==> src/rtl/slow_tick_phase_sequencer.sv <==
// Intersection phase sequencer driven by ticks recovered from the divided slow clock,
// with a latched pedestrian walk request and a watchdog that forces a sticky all-red fault.
module slow_tick_phase_sequencer #(
    parameter int GREEN_S     = 10,
    parameter int YELLOW_S    = 3,
    parameter int ALLRED_S    = 1,
    parameter int WALK_S      = 15,
    parameter int WDOG_CYCLES = 150_000_000
) (
    input  logic       CLK100MHZ,
    input  logic       reset,
    input  logic       slowClk,
    input  logic       walkReq,
    output logic [2:0] nsLight,
    output logic [2:0] ewLight,
    output logic       walkOn,
    output logic [5:0] secRemaining,
    output logic       tick,
    output logic       fault
);

    function automatic logic [5:0] dur(input int s);
        return (s < 1) ? 6'd1 : 6'(s);
    endfunction

    localparam logic [5:0]  GREEN_D   = dur(GREEN_S);
    localparam logic [5:0]  YELLOW_D  = dur(YELLOW_S);
    localparam logic [5:0]  ALLRED_D  = dur(ALLRED_S);
    localparam logic [5:0]  WALK_D    = dur((WALK_S > GREEN_S) ? WALK_S : GREEN_S);
    localparam logic [27:0] WDOG_LAST = 28'(WDOG_CYCLES - 1);

    localparam logic [2:0] LT_RED = 3'b100;
    localparam logic [2:0] LT_YEL = 3'b010;
    localparam logic [2:0] LT_GRN = 3'b001;

    typedef enum logic [2:0] {
        ALLRED_A  = 3'd0,
        NS_GREEN  = 3'd1,
        NS_YELLOW = 3'd2,
        ALLRED_B  = 3'd3,
        EW_GREEN  = 3'd4,
        EW_YELLOW = 3'd5
    } phase_e;

    logic        s1_q, s2_q, prev_q, prev_d;
    logic [1:0]  vld_q;
    logic        tick_q, tick_d;
    logic [27:0] wdog_q, wdog_d;
    logic        fault_q, fault_d;
    phase_e      state_q, state_d;
    logic [5:0]  sec_q, sec_d;
    logic        latch_q, latch_d;
    logic        walk_on_q, walk_on_d;
    logic        consume_s;
    logic [2:0]  ns_q, ns_d, ew_q, ew_d;

    // Next-state logic: edge detect, watchdog, phase sequencing and light decode.
    always_comb begin
        // prev only follows s2 once s2 holds a real sample, so a high slowClk at release is no edge
        prev_d    = vld_q[1] ? s2_q : prev_q;
        tick_d    = s2_q & ~prev_q;
        wdog_d    = tick_d ? 28'd0 : (fault_q ? wdog_q : wdog_q + 28'd1);
        fault_d   = fault_q | (wdog_d == WDOG_LAST);
        state_d   = state_q;
        sec_d     = sec_q;
        walk_on_d = walk_on_q;
        consume_s = 1'b0;
        ns_d      = LT_RED;
        ew_d      = LT_RED;

        if (tick_q && !fault_q) begin
            if (sec_q > 6'd1) begin
                sec_d = sec_q - 6'd1;
            end else begin
                case (state_q)
                    ALLRED_A: begin
                        state_d = NS_GREEN;
                        if (latch_q) begin
                            consume_s = 1'b1;
                            sec_d     = WALK_D;
                            walk_on_d = 1'b1;
                        end else begin
                            sec_d     = GREEN_D;
                            walk_on_d = 1'b0;
                        end
                    end
                    NS_GREEN: begin
                        state_d   = NS_YELLOW;
                        sec_d     = YELLOW_D;
                        walk_on_d = 1'b0;
                    end
                    NS_YELLOW: begin
                        state_d = ALLRED_B;
                        sec_d   = ALLRED_D;
                    end
                    ALLRED_B: begin
                        state_d = EW_GREEN;
                        sec_d   = GREEN_D;
                    end
                    EW_GREEN: begin
                        state_d = EW_YELLOW;
                        sec_d   = YELLOW_D;
                    end
                    EW_YELLOW: begin
                        state_d = ALLRED_A;
                        sec_d   = ALLRED_D;
                    end
                    default: begin
                        state_d   = ALLRED_A;
                        sec_d     = ALLRED_D;
                        walk_on_d = 1'b0;
                    end
                endcase
            end
        end else begin
            state_d = state_q;
        end

        // a fresh request outranks the consume so it is served on the following round
        latch_d = walkReq | (latch_q & ~consume_s);

        case (state_d)
            NS_GREEN:  ns_d = LT_GRN;
            NS_YELLOW: ns_d = LT_YEL;
            EW_GREEN:  ew_d = LT_GRN;
            EW_YELLOW: ew_d = LT_YEL;
            default: begin
                ns_d = LT_RED;
                ew_d = LT_RED;
            end
        endcase

        if (fault_d) begin
            state_d   = state_q;
            sec_d     = 6'd0;
            walk_on_d = 1'b0;
            ns_d      = LT_RED;
            ew_d      = LT_RED;
        end else begin
            walk_on_d = walk_on_d;
        end
    end

    // State registers with asynchronous active-high reset.
    always_ff @(posedge CLK100MHZ or posedge reset) begin
        if (reset) begin
            s1_q      <= 1'b0;
            s2_q      <= 1'b0;
            prev_q    <= 1'b1;
            vld_q     <= 2'b00;
            tick_q    <= 1'b0;
            wdog_q    <= 28'd0;
            fault_q   <= 1'b0;
            state_q   <= ALLRED_A;
            sec_q     <= ALLRED_D;
            latch_q   <= 1'b0;
            walk_on_q <= 1'b0;
            ns_q      <= LT_RED;
            ew_q      <= LT_RED;
        end else begin
            s1_q      <= slowClk;
            s2_q      <= s1_q;
            prev_q    <= prev_d;
            vld_q     <= {vld_q[0], 1'b1};
            tick_q    <= tick_d;
            wdog_q    <= wdog_d;
            fault_q   <= fault_d;
            state_q   <= state_d;
            sec_q     <= sec_d;
            latch_q   <= latch_d;
            walk_on_q <= walk_on_d;
            ns_q      <= ns_d;
            ew_q      <= ew_d;
        end
    end

    assign nsLight      = ns_q;
    assign ewLight      = ew_q;
    assign walkOn       = walk_on_q;
    assign secRemaining = sec_q;
    assign tick         = tick_q;
    assign fault        = fault_q;

endmodule
==> config.mk <==
export PLATFORM = asap7
export DESIGN_NAME = slow_tick_phase_sequencer
export DESIGN_NICKNAME = d
export VERILOG_FILES = /design/src/rtl/slow_tick_phase_sequencer.sv
export SDC_FILE = /design/constraint.sdc
export NUM_CORES = 1
export LEC_CHECK = 0
export BUFFER_PORTS_ARGS = -buffer_cell BUFx4_ASAP7_75t_R
export CAP_MARGIN = 20
export CORE_MARGIN = 2
export CORE_UTILIZATION = 44
export CORNER = WC
export DETAILED_ROUTE_END_ITERATION = 10
export HOLD_SLACK_MARGIN = 6.0
export SYNTH_ARGS = -nofsm -noshare
export SYNTH_HDL_FRONTEND = slang
export SYNTH_SLANG_ARGS = --single-unit
==> constraint.sdc <==
# times in ps, capacitances in fF
create_clock -name CLK100MHZ -period 800 [get_ports CLK100MHZ]
set_input_delay 40 -clock CLK100MHZ [delete_from_list [all_inputs] [get_ports CLK100MHZ]]
set_output_delay 40 -clock CLK100MHZ [all_outputs]
set_load 1 [all_outputs]
==> results of run 1 <==
==> kinds of logic after synthesis <==
group                     share of synthesized area (%)
xor gates and xnor gates                          5.765
and+or+nand+nor                                   29.09
AOI/OAI and AO/OA                                 13.89
DFF                                               44.28
buffers and inverters                             6.878
other                                           0.09826
==> critical path, delay by kind of cell (launching register included) <==
| kind | cells | cell delay, ps |
|---|---|---|
| DFF | 1 | 126 |
| and+or+nand+nor | 7 | 448 |
| buffers and inverters | 2 | 95 |
| AOI/OAI and AO/OA | 1 | 71 |
==> power by group through the flow <==
stage                     registers [mW]  logic [mW]  clock network (mW)
after floorplan                   0.0656      0.0585                   0
after global placement            0.0720      0.0677                   0
after detailed placement          0.0723      0.0679                   0
after CTS                         0.0708      0.0684              0.0282
after global routing              0.0719      0.0717              0.0296
final                             0.0707      0.0675              0.0274
==> registers in the layout (all words and copies together), names as in the netlist, 2 cells and up <==
| name | count |
|---|---|
| nsLight | 3 |
| state_q | 3 |
| ewLight | 3 |
| vld_q | 2 |
| wdog_q | 28 |
| secRemaining | 6 |
==> cell type report <==
type | count | area (sq um) | share of cell area (%)
sequential | 52 | 19.71 | 38.32
clock buffer | 5 | 0.3645 | 0.7086
clock inverter | 3 | 0.4666 | 0.9070
timing repair buffer | 32 | 2.901 | 5.641
inverter | 40 | 1.881 | 3.656
tie | 53 | 2.318 | 4.507
multi-input combinational | 198 | 21.70 | 42.18
tap | 72 | 2.100 | 4.082
==> metrics by stage <==
step	util [%]	hold slack, ps
after global placement	51.74	58.54
after floorplan	-	21.14
after detailed placement	51.74	58.61
after CTS	52.97	8.936
final	52.97	8.686
after global routing	52.97	10.38
==> per-layer routing <==
layer / routed length, um / vias to the layer above / global-route usage, % / part of all wire, %
M7: 0 / - / 0 / 0
M6: 0 / 0 / 0 / 0
M5: 10 / 0 / 0.9018 / 1.2
M4: 40 / 16 / 1.122 / 5.0
M3: 437 / 97 / 11.28 / 54
M2: 318 / 1643 / 11.02 / 40
M1: - / 1144 / - / -
==> worst paths after layout <==
kind                                    to  slack, ps  cells past startpoint
min                        secRemaining[1]          9                      2
min in group CLK100MHZ             latch_q         23                      4
max                             nsLight[2]         34                     10
min reg2reg                       vld_q[1]         67                      1
max reg2reg                     nsLight[2]         34                     10
max in group asynchronous       ewLight[2]        591                      3
==> synthesized netlist by cell type, drive strengths merged <==
cell,count
NOR3,6
OA21,9
AO31,4
OR5,6
AOI211,2
AO22,1
AND4,3
OAI21,10
BUF,14
OR3,26
AO21,8
OR4,14
OA31,2
NOR2,16
INV,40
NAND3,2
AND3,17
AOI21,6
OA211,5
DFFASRHQN,52
XOR2,4
AND2,15
AND5,5
TIEHI,1
NAND2,11
OR2,12
XNOR2,12
AO32,1
OA22,1
==> impl_metrics.tcl, run 1 <==
set metrics [dict create \
    cts_tree "done" \
    die_h_um 14.06 \
    syn-instance-count 305 \
    syn_area_sq_um 44.51 \
    start_util_pct 45.84 \
    worstSetupPathType "flip-flop to flip-flop" \
    rr_startpoint "wdog_q[5]" \
    power_density_nw_per_um2 3220 \
    core_sq_um 97.10 \
    wl_per_cell_um 1.769 \
    grt_usage_pct 5.057 \
    worst_pin_slew_ps 251.6 \
    placed_area_sq_um 50.24 \
    crit_chain "OR4x1, OR4x1, BUFx2, OR3x1, AND3x1, OR5x1, OR4x1, OA21x2, INVx8, OR2x6" \
    clkSinkCount 52 \
    cts_max_level 2 \
    grt_pass1_vias 2747 \
    drt_wl_total_um 805 \
    grt_pass1_wl_um 1316 \
    seqPwrFrac_pct 42.7 \
    clock_power_share_pct 16.5 \
    p_leak_nw 499.2 \
    antenna_left 0 \
    setup_viol 0 \
    place_ws_ps 50.71 \
    nFillCells 508 \
    gp_congestion 0.5163 \
    drc 0 \
    yosysWarnings 1 \
    finalSetupTns_ps 0 \
    ys_ff_latch 52 \
    overflow 0 \
    nNetsFinal 386 \
    ios 19 \
    crit_slowest_cell "DFFASRHQNx1" \
    status "complete, no violations" \
    first_iter_violations 39 \
    final_common_cell "TIEHIx1" \
    start_kind "flip-flop" \
    cts_inserted_buffers 5 \
    via_count 2900 \
    hold_viol 0 \
    grt_max_degree 39 \
    cts_root_buffer "BUFx2" \
    yosys.area.top_type "DFFASRHQNx1" \
    cts_resized 0 \
    cap_violations 0 \
    ys_seq_area_share_pct 44.28 \
    power.internal_mw 0.1030 \
    clkTransAtPathRegs_ps 80 \
    fin_cells 455 \
    fin_ws_ps 33.87 \
    vias_per_cell 6.374 \
    n_antenna_cell 0 \
    drv_slew 0 \
    critPathMaxFanout 10 \
    min_period_ps 766.1 \
    yosysTopAreaCellShare_pct 44.28 \
    hp-class "primary input to async pin" \
    finalCritPeriodShare_pct 95.77 \
    cp_data_arrival_time_ps 834 \
    syn2layout_area_growth_pct 15.56 \
    fmax_ghz 1.305 \
    dr.pass1.iters 2 \
    clk_latency_ps 91 \
    cp.required_ps 868 \
    ir_worst_vdd_uv 1338 \
    post-cts-setup-buffers 0 \
    drive_above_1_share_pct 28.46 \
    postLayoutCellArea_sq_um 51.44 \
    setup.worst_path.start "wdog_q[5]" \
    num_rows 36 \
    total_power_mw 0.1657 \
    die_w_um 14.06 \
    clock_skew_ps 11.04 \
    slew_headroom_pct 21.37 \
    cpMostUsedCell "OR4x1" \
    slowest_delay_ps 126 \
    yosysUniqueCellTypes 36 \
    final_cell_mix "TIEHIx1 (53), DFFASRHQNx1 (52), INVx1 (37), OR3x1 (25)" \
    synth_area_leaders "DFFASRHQNx1 (44%), OR3x1 (4.9%), XNOR2x2 (4.3%)" \
    switching_share_pct 37.53 \
    io_buffers 18 \
    grt_setup_unrepaired "no" \
    die-area_sq_um 197.6 \
    endpoint_kind "flip-flop" \
    combPwrFrac_pct 40.8 \
    cts_hold_buf 5 \
    syn_area_per_cell_sq_um 0.1459 \
    place_hpwl_um 619 \
    cts.path.max_buffers 2 \
    p_sw_mw 0.06217 \
    post-place-cells 442 \
]
No activity file was read; power rests on OpenSTA's default activity.
==> run 2: changes to the inputs <==
--- a/config.mk
+++ b/config.mk
@@ -12,6 +12,7 @@
 export CORNER = WC
 export DETAILED_ROUTE_END_ITERATION = 10
 export HOLD_SLACK_MARGIN = 6.0
+export MAX_ROUTING_LAYER = M5
 export SYNTH_ARGS = -nofsm -noshare
 export SYNTH_HDL_FRONTEND = slang
 export SYNTH_SLANG_ARGS = --single-unit
==> run 2 against run 1 <==
Against the previous run: register-to-register slack improved by 2 ps; sequential share of layout area increased by 0.076 points; clock power increased by 4%; combinational power about the same; critical path depth unchanged; count of clock-buffer cells in the layout increased by 2; clock skew decreased by 0.70 ps; global-route usage increased by 1.4 points; via count increased by 0.55%; die area unchanged; largest power group unchanged.
==> impl_metrics.tcl, run 2 (same netlist as run 1, synthesis figures left out) <==
set metrics [dict create \
    status "complete, no violations" \
    drv_slew 0 \
    fmax_ghz 1.308 \
    grt_pass1_vias 2680 \
    slowest_delay_ps 124 \
    nNetsFinal 386 \
    r2r_cells 10 \
    clock_skew_ps 10.34 \
    wl_m2_um 307 \
    num_rows 36 \
    place_hpwl_um 596.6 \
    cp_data_arrival_time_ps 827 \
    final_common_cell "TIEHIx1" \
    core_sq_um 97.10 \
    reg2reg_to "nsLight[2]" \
    crit_slowest_cell "DFFASRHQNx1" \
    die_w_um 14.06 \
    crit_buf_inv 2 \
    r2r_slack_ps 35 \
    cts_root_buffer "BUFx2" \
    ir_worst_vdd_uv 1480 \
    slew_headroom_pct 21.53 \
    power_density_nw_per_um2 3245 \
    utilization_pct 52.87 \
    post-cts-setup-buffers 0 \
    final_cell_mix "TIEHIx1 (53), DFFASRHQNx1 (52), INVx1 (37), OR3x1 (25), BUFx2 (19)" \
    worst_pin_slew_ps 251.1 \
    grt_pass1_wl_um 1307 \
    route.m4.wl_um 47 \
    grt_max_degree 39 \
    clkTransAtPathRegs_ps 72 \
    min_period_ps 764.6 \
    worstSetupPathType "flip-flop to flip-flop" \
    cts_inserted_buffers 5 \
    syn2layout_area_growth_pct 15.33 \
    start_kind "flip-flop" \
    regMostFlops "wdog_q" \
    nFillCells 528 \
    die_h_um 14.06 \
    cts_max_level 2 \
    grt_setup_unrepaired "no" \
    setup.worst_path.start "wdog_q[5]" \
    finalCritPeriodShare_pct 95.58 \
    drc 0 \
    dr.pass1.iters 3 \
    critPathMaxFanout 10 \
    endpoint_kind "flip-flop" \
    drt_wl_total_um 780 \
    die-area_sq_um 197.6 \
    crit_chain "OR4x1, OR4x1, BUFx2, OR3x1, AND3x1, OR5x1, OR4x1, OA21x2, INVx8, OR2x6" \
    clk_latency_ps 87 \
    cp.required_ps 862 \
    finalSetupTns_ps 0 \
    p_leak_nw 501.8 \
    setup_viol 0 \
    ios 19 \
    cp.depth 10 \
    cts_tree "done" \
    n_antenna_cell 0 \
    cts.path.max_buffers 2 \
    first_iter_violations 58 \
    cts_hold_buf 5 \
    critPathTopFamily "simple AND/OR/NAND/NOR gates" \
    hold_viol 0 \
    drive_above_1_share_pct 28.46 \
    gp_congestion 0.5379 \
    antenna_left 0 \
    start_util_pct 45.84 \
    clkSinkCount 52 \
    wl_per_cell_um 1.714 \
    via_count 2916 \
    cap_violations 0 \
    cts_resized 0 \
    rr_startpoint "wdog_q[5]" \
    dr_wl_m3_um 413 \
    hp-class "primary input to async pin" \
    io_buffers 18 \
    vias_per_cell 6.409 \
    largest_register_ffs 28 \
    overflow 0 \
    cpMostUsedCell "OR4x1" \
    top_layer_used "M5" \
    grt_usage_pct 6.478 \
]
[run 2: worst max path at each step]
stage / end / slack, ps
CTS: nsLight[2] / 39
global placement: nsLight[2] / 58
floorplan: nsLight[2] / 73
detailed placement: nsLight[2] / 51
finish: nsLight[2] / 35
global route: nsLight[2] / 19
[run 2: layer usage]
layer / global-route usage [%] / vias up
M7: - / -
M6: - / 0
M5: 0.9223 / 0
M4: 1.122 / 12
M3: 10.69 / 117
M2: 11.25 / 1643
M1: - / 1144
[run 2: final cells by class]
| class | instances | area (sq um) | area share [%] |
|---|---|---|---|
| tap | 72 | 2.100 | 4.090 |
| clock inverter | 1 | 0.08748 | 0.1704 |
| sequential | 52 | 19.71 | 38.40 |
| clock buffer | 7 | 0.6124 | 1.193 |
| multi-input combinational | 198 | 21.70 | 42.26 |
| inverter | 40 | 1.881 | 3.664 |
| timing repair buffer | 32 | 2.931 | 5.709 |
| tie | 53 | 2.318 | 4.516 |
[run 2: through the flow]
stage / worst slack, ps / area (sq um) / cells / power, mW / hold WS (ps)
after floorplan: 73.15 / 46.79 / 357 / 0.1241 / 21.14
after global placement: 58.45 / 50.27 / 442 / 0.1397 / 58.55
after detailed placement: 51.32 / 50.27 / 442 / 0.1400 / 58.61
after CTS: 38.88 / 51.34 / 455 / 0.1683 / 15.68
after global routing: 19.05 / 51.34 / 455 / 0.1745 / 17.48
final: 35.39 / 51.34 / 455 / 0.1666 / 15.56
[run 2: report_power, final]
group	switching [mW]	internal [mW]	total, mW
Combinational	0.0279	0.0393	0.0676
Sequential	0.0136	0.0568	0.0705
Clock	0.0186	0.00985	0.0285
[run 2: worst reg2reg max path, delay by kind of cell, from the launching register on]
kind            cells  stage delay, ps
simple gates        7             448
flops               1             124
buf+inv             2              96
compound gates      1              72
==> run 3: changes to the inputs <==
--- a/config.mk
+++ b/config.mk
@@ -11,6 +11,7 @@
 export CORE_UTILIZATION = 44
 export CORNER = WC
 export DETAILED_ROUTE_END_ITERATION = 10
+export GPL_TIMING_DRIVEN = 0
 export HOLD_SLACK_MARGIN = 6.0
 export MAX_ROUTING_LAYER = M5
 export SYNTH_ARGS = -nofsm -noshare
==> run 3 against run 2 <==
Against the previous run: hold slack better by 1.6 ps; global-route usage increased by 0.24 points; critical path depth is 1 higher; sequential share of layout area decreased by 1.5 points; non-clock buffer count grew 22; first-iteration DRC count decreased by 1.7%; sequential power is 8.2% lower; die area is the same; highest routed layer unchanged; clock skew is 0.37 ps higher; utilization increased by 2.2 points; via count is 3.9% higher; worst setup slack got worse by 11 ps.
==> impl_metrics.tcl, run 3 (same netlist as run 1, synthesis figures left out) <==
set metrics [dict create \
    status "complete, no violations" \
    r2r_slack_ps 24 \
    cp-endpoint "nsLight[2]" \
    clkSinkCount 52 \
    setup.worst_path.start "wdog_q[9]" \
    cts_inserted_buffers 5 \
    drt_wl_total_um 824 \
    fin_ws_ps 24.30 \
    overflow 0 \
    cts_root_buffer "BUFx2" \
    nNetsFinal 408 \
    clock_skew_ps 10.71 \
    min_period_ps 775.7 \
    reg2reg_to "nsLight[2]" \
    multi_input_area_sq_um 21.70 \
    endpoint_kind "flip-flop" \
    via_count 3029 \
    wl_per_cell_um 1.727 \
    drive_above_1_share_pct 32.35 \
    hp-class "primary input to async pin" \
    core_sq_um 97.10 \
    clkTransAtPathRegs_ps 71 \
    cp_data_arrival_time_ps 839 \
    vias_per_cell 6.350 \
    first_iter_violations 57 \
    ios 19 \
    finalSetupTns_ps 0 \
    antenna_left 0 \
    drc 0 \
    r2r_cells 11 \
    place_ws_ps 20.00 \
    start_util_pct 45.84 \
    num_rows 36 \
    ir_worst_vdd_uv 1241 \
    drv_slew 0 \
    grt_max_degree 22 \
    setup_viol 0 \
    worst_pin_slew_ps 111.0 \
    final_cell_mix "TIEHIx1 (53), DFFASRHQNx1 (52), INVx1 (37), BUFx2 (36), OR3x1 (25)" \
    syn2layout_area_growth_pct 20.05 \
    p_leak_nw 548.5 \
    grt_pass1_vias 2803 \
    power_density_nw_per_um2 3176 \
    slew_headroom_pct 65.31 \
    n_antenna_cell 0 \
    die-area_sq_um 197.6 \
    clk_latency_ps 87 \
    fmax_ghz 1.289 \
    worstSetupPathType "flip-flop to flip-flop" \
    finalCritPeriodShare_pct 96.96 \
    place_hpwl_um 632.9 \
    die_h_um 14.06 \
    cap_violations 0 \
    regMostFlops "wdog_q" \
    nFillCells 531 \
    grt_pass1_wl_um 1348 \
    grt_setup_unrepaired "no" \
    cts_tree "done" \
    die_w_um 14.06 \
    cp.required_ps 863 \
    utilization_pct 55.03 \
    final_common_cell "TIEHIx1" \
    cts_resized 0 \
    dr.pass1.iters 2 \
    cts.path.max_buffers 2 \
    rr_startpoint "wdog_q[9]" \
    io_buffers 18 \
    hold_viol 0 \
    area.sequential_sq_um 19.71 \
    cts_max_level 2 \
    largest_register_ffs 28 \
    critPathMaxFanout 9 \
    grt_usage_pct 6.713 \
    start_kind "flip-flop" \
    gp_congestion 0.5527 \
]
==> run 3: per-stage QoR <==
| stage | instances | cell area, sq um | power, mW | hold WS [ps] |
|---|---|---|---|---|
| floorplan | 357 | 46.79 | 0.1241 | 21.14 |
| global placement | 447 | 50.72 | 0.1407 | 58.53 |
| detailed placement | 449 | 51.28 | 0.1417 | 58.82 |
| CTS | 464 | 52.49 | 0.1701 | 14.46 |
| global route | 477 | 53.44 | 0.1778 | 10.58 |
| finish | 477 | 53.44 | 0.1697 | 17.11 |
==> run 3: power by group <==
part	leakage, nW	internal [mW]	switching [mW]
sequential	108	0.0568	0.00782
clock	10.4	0.00984	0.0186
combinational	430	0.0418	0.0344
total	548	0.108	0.0608
==> run 3: layout make-up <==
cell class              count  share of cell area, %
clock buffers               7                  1.146
inverters                  40                  3.547
clock inverters             1                 0.1637
well taps                  72                  3.929
plain buffers              14                  2.237
tie cells                  53                  4.338
repair buffers             40                  7.149
flip-flops and latches     52                  36.89
multi-input cells         198                  40.60
==> run 3: metal layers <==
metal	up-vias	routed length, um	part of all wire (%)	track usage (%)
M7	-	0	0	-
M6	0	0	0	-
M5	0	13	1.6	1.086
M4	14	44	5.3	1.222
M3	101	453	55	11.68
M2	1726	313	38	10.77
M1	1188	-	-	-
==> run 3: timing repair <==
| item | in CTS | in global routing |
|---|---|---|
| endpoints found under the hold margin | 15 | 0 |
| hold buffers | 7 | 0 |
| setup buffers | 0 | 13 |
| endpoints found under the setup margin | 0 | 2 |
==> run 3: how the worst min path moves through the flow <==
stage               cells past startpoint               to  slack (ps)    start
finish                                  4  secRemaining[4]          17    reset
floorplan                               0             s1_q          21  slowClk
global route                            4  secRemaining[5]          11    reset
global placement                        1             s1_q          59  slowClk
detailed placement                      1             s1_q          59  slowClk
CTS                                     4  secRemaining[4]          14    reset
==> run 3: critical path, stage by stage (launching register included) <==
cell and delay (ps):
DFFASRHQNx1 129, OR4x1 92, OR4x1 75, OR4x1 77, OA211x2 58, BUFx6f 28
OR5x1 75, OR4x1 78, OA21x2 50, BUFx6f 34, INVx8 20, OR2x6 32
